**config.mk**
```make
export PLATFORM = asap7
export DESIGN_NAME = page_ref_unit
export DESIGN_NICKNAME = d
export VERILOG_FILES = /design/src/rtl/page_ref_pkg.sv /design/src/rtl/sat_counter.sv /design/src/rtl/page_ref_unit.sv
export SDC_FILE = /design/constraint.sdc
export NUM_CORES = 1
export LEC_CHECK = 0
export ABC_AREA = 1
export BUFFER_PORTS_ARGS = -buffer_cell BUFx3_ASAP7_75t_R
export CORE_UTILIZATION = 60
export CORNER = TC
export CTS_CLUSTER_DIAMETER = 8
export CTS_CLUSTER_SIZE = 12
export DETAILED_ROUTE_END_ITERATION = 12
export HOLD_SLACK_MARGIN = 6.0
export PLACE_DENSITY_LB_ADDON = 0.12
export SYNTH_ARGS = -nofsm -noshare
export SYNTH_HDL_FRONTEND = slang
export SYNTH_SLANG_ARGS = --single-unit
```
**constraint.sdc**
```tcl
# times in ps, capacitances in fF
create_clock -name clk -period 430 [get_ports clk]
set_input_delay 43 -clock clk [delete_from_list [all_inputs] [get_ports clk]]
set_output_delay 43 -clock clk [all_outputs]
set_load 2 [all_outputs]
```
**src/rtl/page_ref_pkg.sv**
```systemverilog
// Shared types and helpers for the page-reference consumer.
package page_ref_pkg;

  typedef enum logic [1:0] {
    IDLE    = 2'd0,
    RD_WAIT = 2'd1,
    LOOKUP  = 2'd2
  } state_e;

  localparam int DEF_DATA_W = 8;
  localparam int DEF_FRAMES = 4;
  localparam int DEF_CNT_W  = 8;

  // Increment v, sticking at the all-ones value of a w-bit counter.
  function automatic logic [31:0] sat_inc(input logic [31:0] v, input int unsigned w);
    logic [31:0] max;
    max = (w >= 32) ? 32'hFFFF_FFFF : ((32'd1 << w) - 32'd1);
    return (v >= max) ? max : v + 32'd1;
  endfunction

endpackage

```
**src/rtl/sat_counter.sv**
```systemverilog
// Saturating statistics counter with synchronous clear.
module sat_counter
  import page_ref_pkg::*;
#(
  parameter int W = 8
) (
  input  logic         clk,
  input  logic         rst,
  input  logic         inc,
  input  logic         clr,
  output logic [W-1:0] q
);

  logic [W-1:0] r_q;

  always_ff @(posedge clk or negedge rst) begin
    if (!rst)      r_q <= '0;
    else if (clr)  r_q <= '0;
    else if (inc)  r_q <= W'(sat_inc(32'(r_q), W));
  end

  assign q = r_q;

endmodule

```
**src/rtl/page_ref_unit.sv**
```systemverilog
// Pops page numbers from the upstream FIFO and runs them through a small
// fully-associative frame table with oldest-first replacement.
module page_ref_unit
  import page_ref_pkg::*;
#(
  parameter int DATA_W = DEF_DATA_W,
  parameter int FRAMES = DEF_FRAMES,
  parameter int CNT_W  = DEF_CNT_W
) (
  input  logic              clk,
  input  logic              rst,
  input  logic              en,
  input  logic              clr,
  input  logic              fifo_empty,
  output logic              fifo_rd,
  input  logic [DATA_W-1:0] fifo_data,
  output logic              busy,
  output logic              hit,
  output logic              miss,
  output logic              evict,
  output logic [DATA_W-1:0] evicted_page,
  output logic [CNT_W-1:0]  hit_cnt,
  output logic [CNT_W-1:0]  miss_cnt,
  output logic [CNT_W-1:0]  fault_cnt
);

  localparam int PW = $clog2(FRAMES);

  state_e              r_state, w_next;
  logic                r_fifo_rd;
  logic [DATA_W-1:0]   r_page_q;
  logic [DATA_W-1:0]   r_frame [FRAMES];
  logic [FRAMES-1:0]   r_valid;
  logic [PW-1:0]       r_vptr;
  logic                r_hit, r_miss, r_evict;
  logic [DATA_W-1:0]   r_ev_page;

  logic                w_busy, w_pop, w_lookup;
  logic [FRAMES-1:0]   w_match;
  logic                w_hit, w_vic_valid;
  logic                w_inc_hit, w_inc_miss, w_inc_fault;

  always_ff @(posedge clk or negedge rst) begin
    if (!rst)      r_state <= IDLE;
    else if (clr)  r_state <= IDLE;
    else           r_state <= w_next;
  end

  always_comb begin
    w_next = r_state;
    case (r_state)
      IDLE:    if (en && !fifo_empty) w_next = RD_WAIT;
      RD_WAIT: w_next = LOOKUP;
      LOOKUP:  w_next = IDLE;
      default: w_next = IDLE;
    endcase
  end

  // clr suppresses both a new pop and the result of a lookup in progress.
  always_comb begin
    w_busy   = (r_state != IDLE);
    w_pop    = (r_state == IDLE) && en && !fifo_empty && !clr;
    w_lookup = (r_state == LOOKUP) && !clr;
  end

  always_comb begin
    for (int i = 0; i < FRAMES; i++)
      w_match[i] = r_valid[i] && (r_frame[i] == r_page_q);
  end

  assign w_hit       = |w_match;
  assign w_vic_valid = r_valid[r_vptr];
  assign w_inc_hit   = w_lookup && w_hit;
  assign w_inc_miss  = w_lookup && !w_hit;
  assign w_inc_fault = w_lookup && !w_hit && w_vic_valid;

  always_ff @(posedge clk or negedge rst) begin
    if (!rst) begin
      r_fifo_rd <= 1'b0;
      r_hit     <= 1'b0;
      r_miss    <= 1'b0;
      r_evict   <= 1'b0;
      r_ev_page <= '0;
      r_valid   <= '0;
      r_vptr    <= '0;
    end else begin
      r_fifo_rd <= w_pop;
      r_hit     <= w_inc_hit;
      r_miss    <= w_inc_miss;
      r_evict   <= w_inc_fault;
      if (w_inc_fault) r_ev_page <= r_frame[r_vptr];
      if (clr) begin
        r_valid <= '0;
        r_vptr  <= '0;
      end else if (w_inc_miss) begin
        r_valid[r_vptr] <= 1'b1;
        r_vptr          <= r_vptr + 1'b1;
      end
    end
  end

  // Page latch and frame contents need no reset; the valid bits gate them.
  always_ff @(posedge clk) begin
    if (r_state == RD_WAIT) r_page_q <= fifo_data;
    if (w_inc_miss)         r_frame[r_vptr] <= r_page_q;
  end

  sat_counter #(.W(CNT_W)) u_hit_cnt (
    .clk(clk), .rst(rst), .inc(w_inc_hit),   .clr(clr), .q(hit_cnt)
  );
  sat_counter #(.W(CNT_W)) u_miss_cnt (
    .clk(clk), .rst(rst), .inc(w_inc_miss),  .clr(clr), .q(miss_cnt)
  );
  sat_counter #(.W(CNT_W)) u_fault_cnt (
    .clk(clk), .rst(rst), .inc(w_inc_fault), .clr(clr), .q(fault_cnt)
  );

  assign fifo_rd      = r_fifo_rd;
  assign busy         = w_busy;
  assign hit          = r_hit;
  assign miss         = r_miss;
  assign evict        = r_evict;
  assign evicted_page = r_ev_page;

endmodule

```
**asap7_excerpts/config.mk**
```make
# Excerpt of asap7/config.mk
# The design's config.mk overrides what is set with ?=.
export DONT_USE_CELLS          = *x1p*_ASAP7* *xp*_ASAP7*
export DONT_USE_CELLS          += SDF* ICG*
export PLACE_DENSITY ?= 0.60
export MIN_ROUTING_LAYER       ?= M2
export MIN_CLK_ROUTING_LAYER   ?= M4
export MAX_ROUTING_LAYER       ?= M7
```
**asap7_excerpts/tech.lef**
```lef
# Excerpt of asap7/lef/asap7_tech_1x_201209.lef
LAYER M1
  TYPE ROUTING ;
  DIRECTION VERTICAL ;
  PITCH 0.036 ;
  WIDTH 0.018 ;
END M1
LAYER M2
  TYPE ROUTING ;
  DIRECTION HORIZONTAL ;
  WIDTH 0.018 ;
  PITCH 0.045 0.036 ;
END M2
LAYER M3
  TYPE ROUTING ;
  DIRECTION VERTICAL ;
  PITCH 0.036 ;
  WIDTH 0.018 ;
END M3
LAYER M4
  TYPE ROUTING ;
  DIRECTION HORIZONTAL ;
  PITCH 0.048 ;
  WIDTH 0.024 ;
END M4
LAYER M5
  TYPE ROUTING ;
  DIRECTION VERTICAL ;
  PITCH 0.048 ;
  WIDTH 0.024 ;
END M5
LAYER M6
  TYPE ROUTING ;
  DIRECTION HORIZONTAL ;
  PITCH 0.064 ;
  WIDTH 0.032 ;
END M6
LAYER M7
  TYPE ROUTING ;
  DIRECTION VERTICAL ;
  PITCH 0.064 ;
  WIDTH 0.032 ;
  TYPE ROUTING ;
  DIRECTION VERTICAL ;
END M7
# Excerpt of asap7/lef/asap7sc7p5t_28_R_1x_220121a.lef
SITE asap7sc7p5t
  CLASS CORE ;
  SIZE 0.054 BY 0.270 ;
END asap7sc7p5t
```
**asap7_excerpts/setRC.tcl**
```tcl
# Excerpt of asap7/setRC.tcl
# Resistance in kohm and capacitance in fF, per um of wire. Final timing uses extracted values instead.
set_layer_rc -layer M2 -resistance 4.62311E-02 -capacitance 1.84542E-01
set_layer_rc -layer M3 -resistance 3.63251E-02 -capacitance 1.53955E-01
set_layer_rc -layer M4 -resistance 2.03083E-02 -capacitance 1.89434E-01
set_layer_rc -layer M5 -resistance 1.93005E-02 -capacitance 1.71593E-01
set_layer_rc -layer M6 -resistance 1.18619E-02 -capacitance 1.76146E-01
set_layer_rc -layer M7 -resistance 1.25311E-02 -capacitance 1.47030E-01
set_wire_rc -signal -resistance 3.23151E-02 -capacitance 1.73323E-01
set_wire_rc -clock -resistance 5.13971E-02 -capacitance 1.44549E-01
```
**asap7_excerpts/cells.lib**
```liberty
/* Excerpt of the cell library that the flow read, with its values unchanged. Cells: for some kinds
   of gate, the type with the most total area after synthesis. Some cells of the worst setup path
   after synthesis are included. Delay tables are given for some arcs of that path, cut to the rows
   and columns near its slews and loads. Of an arc's conditions, only those that set its delay on
   the path are kept. Units and nominal conditions, the same in each file, are given once. Other
   cells, attributes and tables are omitted. */
/* asap7/lib/NLDM/asap7sc7p5t_AO_RVT_TT_nldm_211120.lib.gz */
library (asap7sc7p5t_AO_RVT_TT_nldm_211120) {
  delay_model : table_lookup;
  capacitive_load_unit (1,ff);
  leakage_power_unit : "1pW";
  time_unit : "1ps";
  voltage_unit : "1V";
  nom_temperature : 25;
  nom_voltage : 0.7;
  operating_conditions (PVT_0P7V_25C) {
    process : 1;
    temperature : 25;
    voltage : 0.7;
  }
  lu_table_template (delay_template_7x7_x1) {
    variable_1 : input_net_transition;
    variable_2 : total_output_net_capacitance;
  }
  cell (AOI22x1_ASAP7_75t_R) {
    area : 0.1458;
    pin (Y) {
      direction : output;
      function : "(!A1 * !B1) + (!A1 * !B2) + (!A2 * !B1) + (!A2 * !B2)";
      timing () {
        related_pin : "A1";
        timing_sense : negative_unate;
        timing_type : combinational;
        when : "(A2 * !B1 * B2)";
        cell_rise (delay_template_7x7_x1) {
          index_1 ("20, 40, 80, 160");
          index_2 ("0.72, 1.44, 2.88");
          values ( \
            "16.7676, 19.6, 25.3211", \
            "21.9126, 25.5721, 31.938", \
            "28.8162, 33.653, 42.343", \
            "38.3388, 44.8957, 56.3302" \
          );
        }
      }
    }
    pin (A1) {
      direction : input;
      capacitance : 1.07125;
    }
    pin (A2) {
      direction : input;
      capacitance : 1.20547;
    }
    pin (B1) {
      direction : input;
      capacitance : 0.977455;
    }
    pin (B2) {
      direction : input;
      capacitance : 1.12135;
    }
  }
}
/* asap7/lib/NLDM/asap7sc7p5t_INVBUF_RVT_TT_nldm_220122.lib.gz */
library (asap7sc7p5t_INVBUF_RVT_TT_nldm_211120) {
  lu_table_template (delay_template_7x7_x1) {
    variable_1 : input_net_transition;
    variable_2 : total_output_net_capacitance;
  }
  cell (BUFx12f_ASAP7_75t_R) {
    area : 0.26244;
    pin (Y) {
      direction : output;
      function : "A";
      timing () {
        related_pin : "A";
        timing_sense : positive_unate;
        timing_type : combinational;
        cell_rise (delay_template_7x7_x1) {
          index_1 ("40, 80");
          index_2 ("11.52, 23.04");
          values ( \
            "27.7024, 32.2982", \
            "34.5034, 39.1339" \
          );
        }
      }
    }
    pin (A) {
      direction : input;
      capacitance : 2.34288;
    }
  }
  cell (INVx6_ASAP7_75t_R) {
    area : 0.11664;
    pin (Y) {
      direction : output;
      function : "!A";
      timing () {
        related_pin : "A";
        timing_sense : negative_unate;
        timing_type : combinational;
        cell_rise (delay_template_7x7_x1) {
          index_1 ("5, 10, 20, 40");
          index_2 ("5.76, 11.52");
          values ( \
            "7.6711, 11.603", \
            "9.53525, 13.4342", \
            "12.6904, 17.1762", \
            "17.0422, 23.2415" \
          );
        }
      }
    }
    pin (A) {
      direction : input;
      capacitance : 3.48244;
    }
  }
}
/* asap7/lib/NLDM/asap7sc7p5t_OA_RVT_TT_nldm_211120.lib.gz */
library (asap7sc7p5t_OA_RVT_TT_nldm_211120) {
  cell (OAI21x1_ASAP7_75t_R) {
    area : 0.11664;
    leakage_power () {
      value : 140.085;
    }
    pin (Y) {
      direction : output;
      function : "(!A1 * !A2) + (!B)";
    }
    pin (A1) {
      direction : input;
      capacitance : 1.1124;
    }
    pin (A2) {
      direction : input;
      capacitance : 0.952497;
    }
    pin (B) {
      direction : input;
      capacitance : 1.25069;
    }
  }
}
/* asap7/lib/NLDM/asap7sc7p5t_SEQ_RVT_TT_nldm_220123.lib */
library (asap7sc7p5t_SEQ_RVT_TT_nldm_220123) {
  lu_table_template (delay_template_7x7) {
    variable_1 : input_net_transition;
    variable_2 : total_output_net_capacitance;
  }
  cell (DFFASRHQNx1_ASAP7_75t_R) {
    area : 0.37908;
    leakage_power () {
      value : 288.555;
    }
    pin (QN) {
      direction : output;
      function : "IQN";
      timing () {
        related_pin : "CLK";
        timing_sense : non_unate;
        timing_type : rising_edge;
        cell_fall (delay_template_7x7) {
          index_1 ("5, 10, 20");
          index_2 ("0.72, 1.44, 2.88");
          values ( \
            "52.3163, 58.133, 67.2161", \
            "54.0278, 59.8579, 68.9454", \
            "57.3852, 63.2169, 72.3062" \
          );
        }
      }
    }
    pin (CLK) {
      direction : input;
      capacitance : 0.462899;
    }
    pin (D) {
      direction : input;
      capacitance : 0.561679;
    }
    pin (RESETN) {
      direction : input;
      capacitance : 0.73979;
    }
    pin (SETN) {
      direction : input;
      capacitance : 1.07945;
    }
    ff (IQN,IQNN) {
      clear : "!SETN";
      clocked_on : "CLK";
      next_state : "!D";
      preset : "!RESETN";
    }
  }
}
/* asap7/lib/NLDM/asap7sc7p5t_SIMPLE_RVT_TT_nldm_211120.lib.gz */
library (asap7sc7p5t_SIMPLE_RVT_TT_nldm_211120) {
  lu_table_template (delay_template_7x7_x1) {
    variable_1 : input_net_transition;
    variable_2 : total_output_net_capacitance;
  }
  cell (NAND2x1_ASAP7_75t_R) {
    area : 0.08748;
    leakage_power () {
      value : 91.2355;
    }
    pin (Y) {
      direction : output;
      function : "(!A) + (!B)";
    }
    pin (A) {
      direction : input;
      capacitance : 0.990183;
    }
    pin (B) {
      direction : input;
      capacitance : 0.990331;
    }
  }
  cell (NOR2x2_ASAP7_75t_R) {
    area : 0.1458;
    pin (Y) {
      direction : output;
      function : "(!A * !B)";
      timing () {
        related_pin : "B";
        timing_sense : negative_unate;
        timing_type : combinational;
        cell_fall (delay_template_7x7_x1) {
          index_1 ("5, 10");
          index_2 ("2.88, 5.76, 11.52");
          values ( \
            "10.0167, 14.8267, 24.2517", \
            "11.6296, 16.5004, 25.9813" \
          );
        }
      }
    }
    pin (A) {
      direction : input;
      capacitance : 1.93079;
    }
    pin (B) {
      direction : input;
      capacitance : 2.05083;
    }
  }
}
```
* The excerpt's cells in the synthesized netlist
** Cells by type
- DFFASRHQNx1 :: number 44, area 16.680 um^2
- OAI21x1 :: number 68, area 7.932 um^2
- NAND2x1 :: number 61, area 5.336 um^2
- AOI22x1 :: number 9, area 1.312 um^2
- NOR2x2 :: number 4, area 0.583 um^2
- BUFx12f :: number 2, area 0.525 um^2
- INVx6 :: number 1, area 0.117 um^2
- types not in the excerpt (26) :: number 312, area 38.156 um^2
- all cells :: number 501, area 70.640 um^2

* Worst setup path after synthesis, arc by arc
No wires, ideal clock.
** Start of the path
- Kind :: reg-to-reg
- Launch clock arrival :: 0.0 ps
** Arcs
- DFFASRHQNx1 :: arc CLK -> QN, edge in and out rise -> fall, input transition 0.0 ps, fanout 1, load capacitance 2.34 fF, arc delay 62.1 ps
- BUFx12f :: arc A -> Y, edge in and out fall -> fall, input transition 34.3 ps, fanout 5, load capacitance 9.11 fF, arc delay 27.3 ps
- INVx6 :: arc A -> Y, edge in and out fall -> rise, input transition 11.5 ps, fanout 2, load capacitance 3.04 fF, arc delay 8.1 ps
- NOR2x2 :: arc B -> Y, edge in and out rise -> fall, input transition 7.8 ps, fanout 10, load capacitance 11.33 fF, arc delay 24.9 ps
- AOI22x1 :: arc A1 -> Y, edge in and out fall -> rise, input transition 44.3 ps, fanout 1, load capacitance 0.57 fF, arc delay 21.9 ps
- OA21x2 :: arc B -> Y, edge in and out rise -> rise, input transition 24.1 ps, fanout 1, load capacitance 1.25 fF, arc delay 25.6 ps
- OAI21x1 :: arc B -> Y, edge in and out rise -> fall, input transition 12.5 ps, fanout 8, load capacitance 10.07 fF, arc delay 37.5 ps
- NAND3x2 :: arc C -> Y, edge in and out fall -> rise, input transition 67.3 ps, fanout 9, load capacitance 11.27 fF, arc delay 58.0 ps
- BUFx12f :: arc A -> Y, edge in and out rise -> rise, input transition 71.7 ps, fanout 10, load capacitance 12.98 fF, arc delay 33.7 ps
- NAND2x2 :: arc B -> Y, edge in and out rise -> fall, input transition 16.9 ps, fanout 1, load capacitance 1.25 fF, arc delay 9.4 ps
- OAI21x1 :: arc B -> Y, edge in and out fall -> rise, input transition 11.3 ps, fanout 1, load capacitance 0.56 fF, arc delay 7.6 ps
** End of the path
- Data arrival time :: 316.0 ps
- Required time :: 406.8 ps
- Slack :: 90.8 ps

==> impl_results.md <==
* Commonest cells post-synth: INVx1 (79), OAI21x1 (68), NAND2x1 (61)
* Layout Nets at 616
* Boundary Pins at 50
* M3 Usage GRT at 0.1874
* Flop pwr share at 0.441
* Setup_tns at 0 ps
* Leak at 66.43 nW
* Filler cells at 612
* Port bufs at 49
* Post-DR wirelength/cell at 1.687 um
* Clock Tree Buf Depth at 2
* Area leader, netlist: DFFASRHQNx1
* Fin crit period at 381.9 ps
* Worst reg2reg path depth at 10
* Run status: completed
* Clk sinks at 84
* Starting Density at 0.6212
* Internal at 0.0003520 W
* Final hold violation count at 0
* Max-cap violations at 0
* FMAX at 2618 MHz
* Combinational share of power at 0.238
* Maximum vdd ir drop at 3.102 mV
* Final setup fails at 0
* Critical Path RT at 479 ps
* Crit path DAT at 431 ps
* Clk Latency, worst-skew pair at 64 ps
* ANT cells at 0
* # DRC at 0
* Total GRT Usage at 0.08914
* CTS buffer count at 9
* Vert. Die Dim at 12.85 um
* Rel. slew slack at 0.5243
* Via Count at 4363
* Hold Path Stages at 2
* Critical path startpoint category: flip-flop
* Largest net degree at the start of global routing at 45
* M2 Routed Length at 435 um
* Clock share of power at 0.321
* Power Density at 6355 nW/um^2
* Die area at 165.1 sq um
* Setup Buffers After CTS at 0
* Syn_area_per_cell at 0.1410 sq um
* Slew Limit Fails at 0
* Vias in the first global route at 4129
* Total iterations of the first detailed-routing run at 2
* Final HPWL DP at 866.9 um
* Core ar. at 113.7 sq um
* YS warnings at 1
* RSZ-0062 raised after global routing: false
* First-pass GRT wire length at 1.922 mm
* CTS tree: built
* Share of layout cells above drive strength 1 at 0.2993
* Top FF cell, synth: DFFASRHQNx1
* M3 WL post-DR at 620 um
* Asr flop ratio synth at 0.5238
* Clock root buffer: BUFx4
* Final worst-path cycle share at 0.8882
* DIE WIDTH at 12.85 um
* Skew final at 4.205 ps
* Sw Pwr at 0.0001590 W
* Switching portion of total power at 0.3111
* FF+latch count, synth at 84
* Starting DRT DRC Count at 99
* Final WL at 1.157 mm
* CP Class: reg2reg
* Mapped Cells at 501
* Final Util at 0.7073
* M4 wire length at 66 um
* H-Tree Depth at 3
* M4 usage at 0.02658
* Global Route M2 Usage at 0.1973
* Gpl congestion at 0.5346
* Top-count cell post-synth: INVx1
* Crit. End Element: flip-flop
* Cell area after synthesis at 70.64 sq um
* Area grow syn2layout at 13.87%
* Sequential share of the synthesized area at 0.4012
* Hold_ws at 7.372 ps
* Vias per cell at 6.360
* Row cnt at 39
* Yosys top cell area share at 0.2361
* Worst-Margin Slew at 152.2 ps
* Remaining antenna violation count after routing at 0
* Largest cells by area after synthesis: DFFASRHQNx1 (24%), DFFHQNx1 (17%), OAI21x1 (11%)
* GR peak layer: M2
* Cell area after layout at 80.44 sq um
* Global route overflow at 0
* Crit-path max FO at 16
* Yosys cell types at 33
* Clock-pin slew on the worst setup and hold paths at 26 ps
* Worst hold path type: in2reg
* Placed instance area at 77.45 sq um
## final timing paths
kind                                 startpoint  slack, ps         endpoint
worst min-delay path                        clr          7   u_hit_cnt.q[7]
worst max register to register      r_page_q[1]         48    r_frame[1][2]
max in group asynchronous                   rst        363          fifo_rd
worst min register to register  u_miss_cnt.q[6]         55  u_miss_cnt.q[6]
min in group asynchronous                   rst         20  evicted_page[3]
worst max-delay path                r_page_q[1]         48    r_frame[1][2]
## critical path, cell delays in order, from the launching register on
cell and delay, ps:
DFFHQNx1 100, XNOR2x2 44, NAND2x1 11, NOR2x1 15, NAND3x1 15, NAND2x2 25
NOR2x2 26, NAND2x2 38, BUFx3 52, OAI21x1 20, OAI21x1 10
## per-stage QoR
step	setup slack, ps	cells	total power [W]
after floorplan	90.81	544	0.0003416
after global placement	57.73	657	0.0003509
after detailed placement	53.05	657	0.0003524
after CTS	50.69	685	0.0005129
after global routing	32.53	686	0.0005274
final	48.08	686	0.0005112
## power by group through the flow
stage | logic, W | registers, W | clock network (W)
6_report | 0.000122 | 0.000225 | 0.000164
5_1_grt | 0.000127 | 0.000227 | 0.000173
4_1_cts | 0.000122 | 0.000226 | 0.000165
3_5_place_dp | 0.000120 | 0.000232 | 0
3_3_place_gp | 0.000119 | 0.000232 | 0
2_1_floorplan | 0.000128 | 0.000213 | 0
## cells in the final DEF (no fill, tap or decap), drive strengths merged
cell and n:
NAND3 11, AO22 1, OAI21 68, BUF 87, AND4 1, AO21 10, OAI22 8, NOR3 5
NAND2 70, OR4 3, NOR2 29, OR3 2, AND5 2, XOR2 26, DFFHQN 40, TIEHI 44
INV 82, DFFASRHQN 44, AND3 3, AND2 7, AOI22 9, XNOR2 12, AOI21 12, OA21 32
## per-layer routing
layer  part of all wire  up-vias
M1                    -     1752
M2                 0.38     2413
M3                 0.54      158
M4                0.057       40
M5                0.029        0
M6                    0        0
M7                    0        -
## flip-flops by register name (all words and copies together), names as in the netlist
register / cells
r_frame: 32
evicted_page: 8
r_page_q: 8
u_fault_cnt.q: 8
u_hit_cnt.q: 8
u_miss_cnt.q: 8
r_valid: 4
r_state: 2
r_vptr: 2
evict: 1
fifo_rd: 1
hit: 1
miss: 1
## cell type report
cell class | count | area [sq um] | area share
clock inverter | 1 | 0.07290 | 0.0009063
inverter | 81 | 3.630 | 0.04513
tap | 78 | 2.274 | 0.02828
tie | 44 | 1.925 | 0.02393
timing repair buffer | 72 | 6.109 | 0.07595
multi-input combinational | 311 | 36.11 | 0.4490
clock buffer | 15 | 1.968 | 0.02447
sequential | 84 | 28.34 | 0.3524
## cell families (layout without fill, tap and decap cells)
logic type	count (synthesis)	count (layout)	share of synthesized area
buffers and inverters	105	169	0.08689
AO/OA/AOI/OAI	140	140	0.2277
flip-flops	84	84	0.4012
other	1	44	0.0006192
AND/OR/NAND/NOR	133	133	0.1973
XOR/XNOR	38	38	0.08627
## what timing repair did
item / 4_1_cts / 5_1_grt
hold endpoints to repair: 54 / 2
endpoints found under the setup margin: 0 / 0
hold buffers: 12 / 1
resized for setup: 0 / 0
No activity file was read; power rests on OpenSTA's default activity.
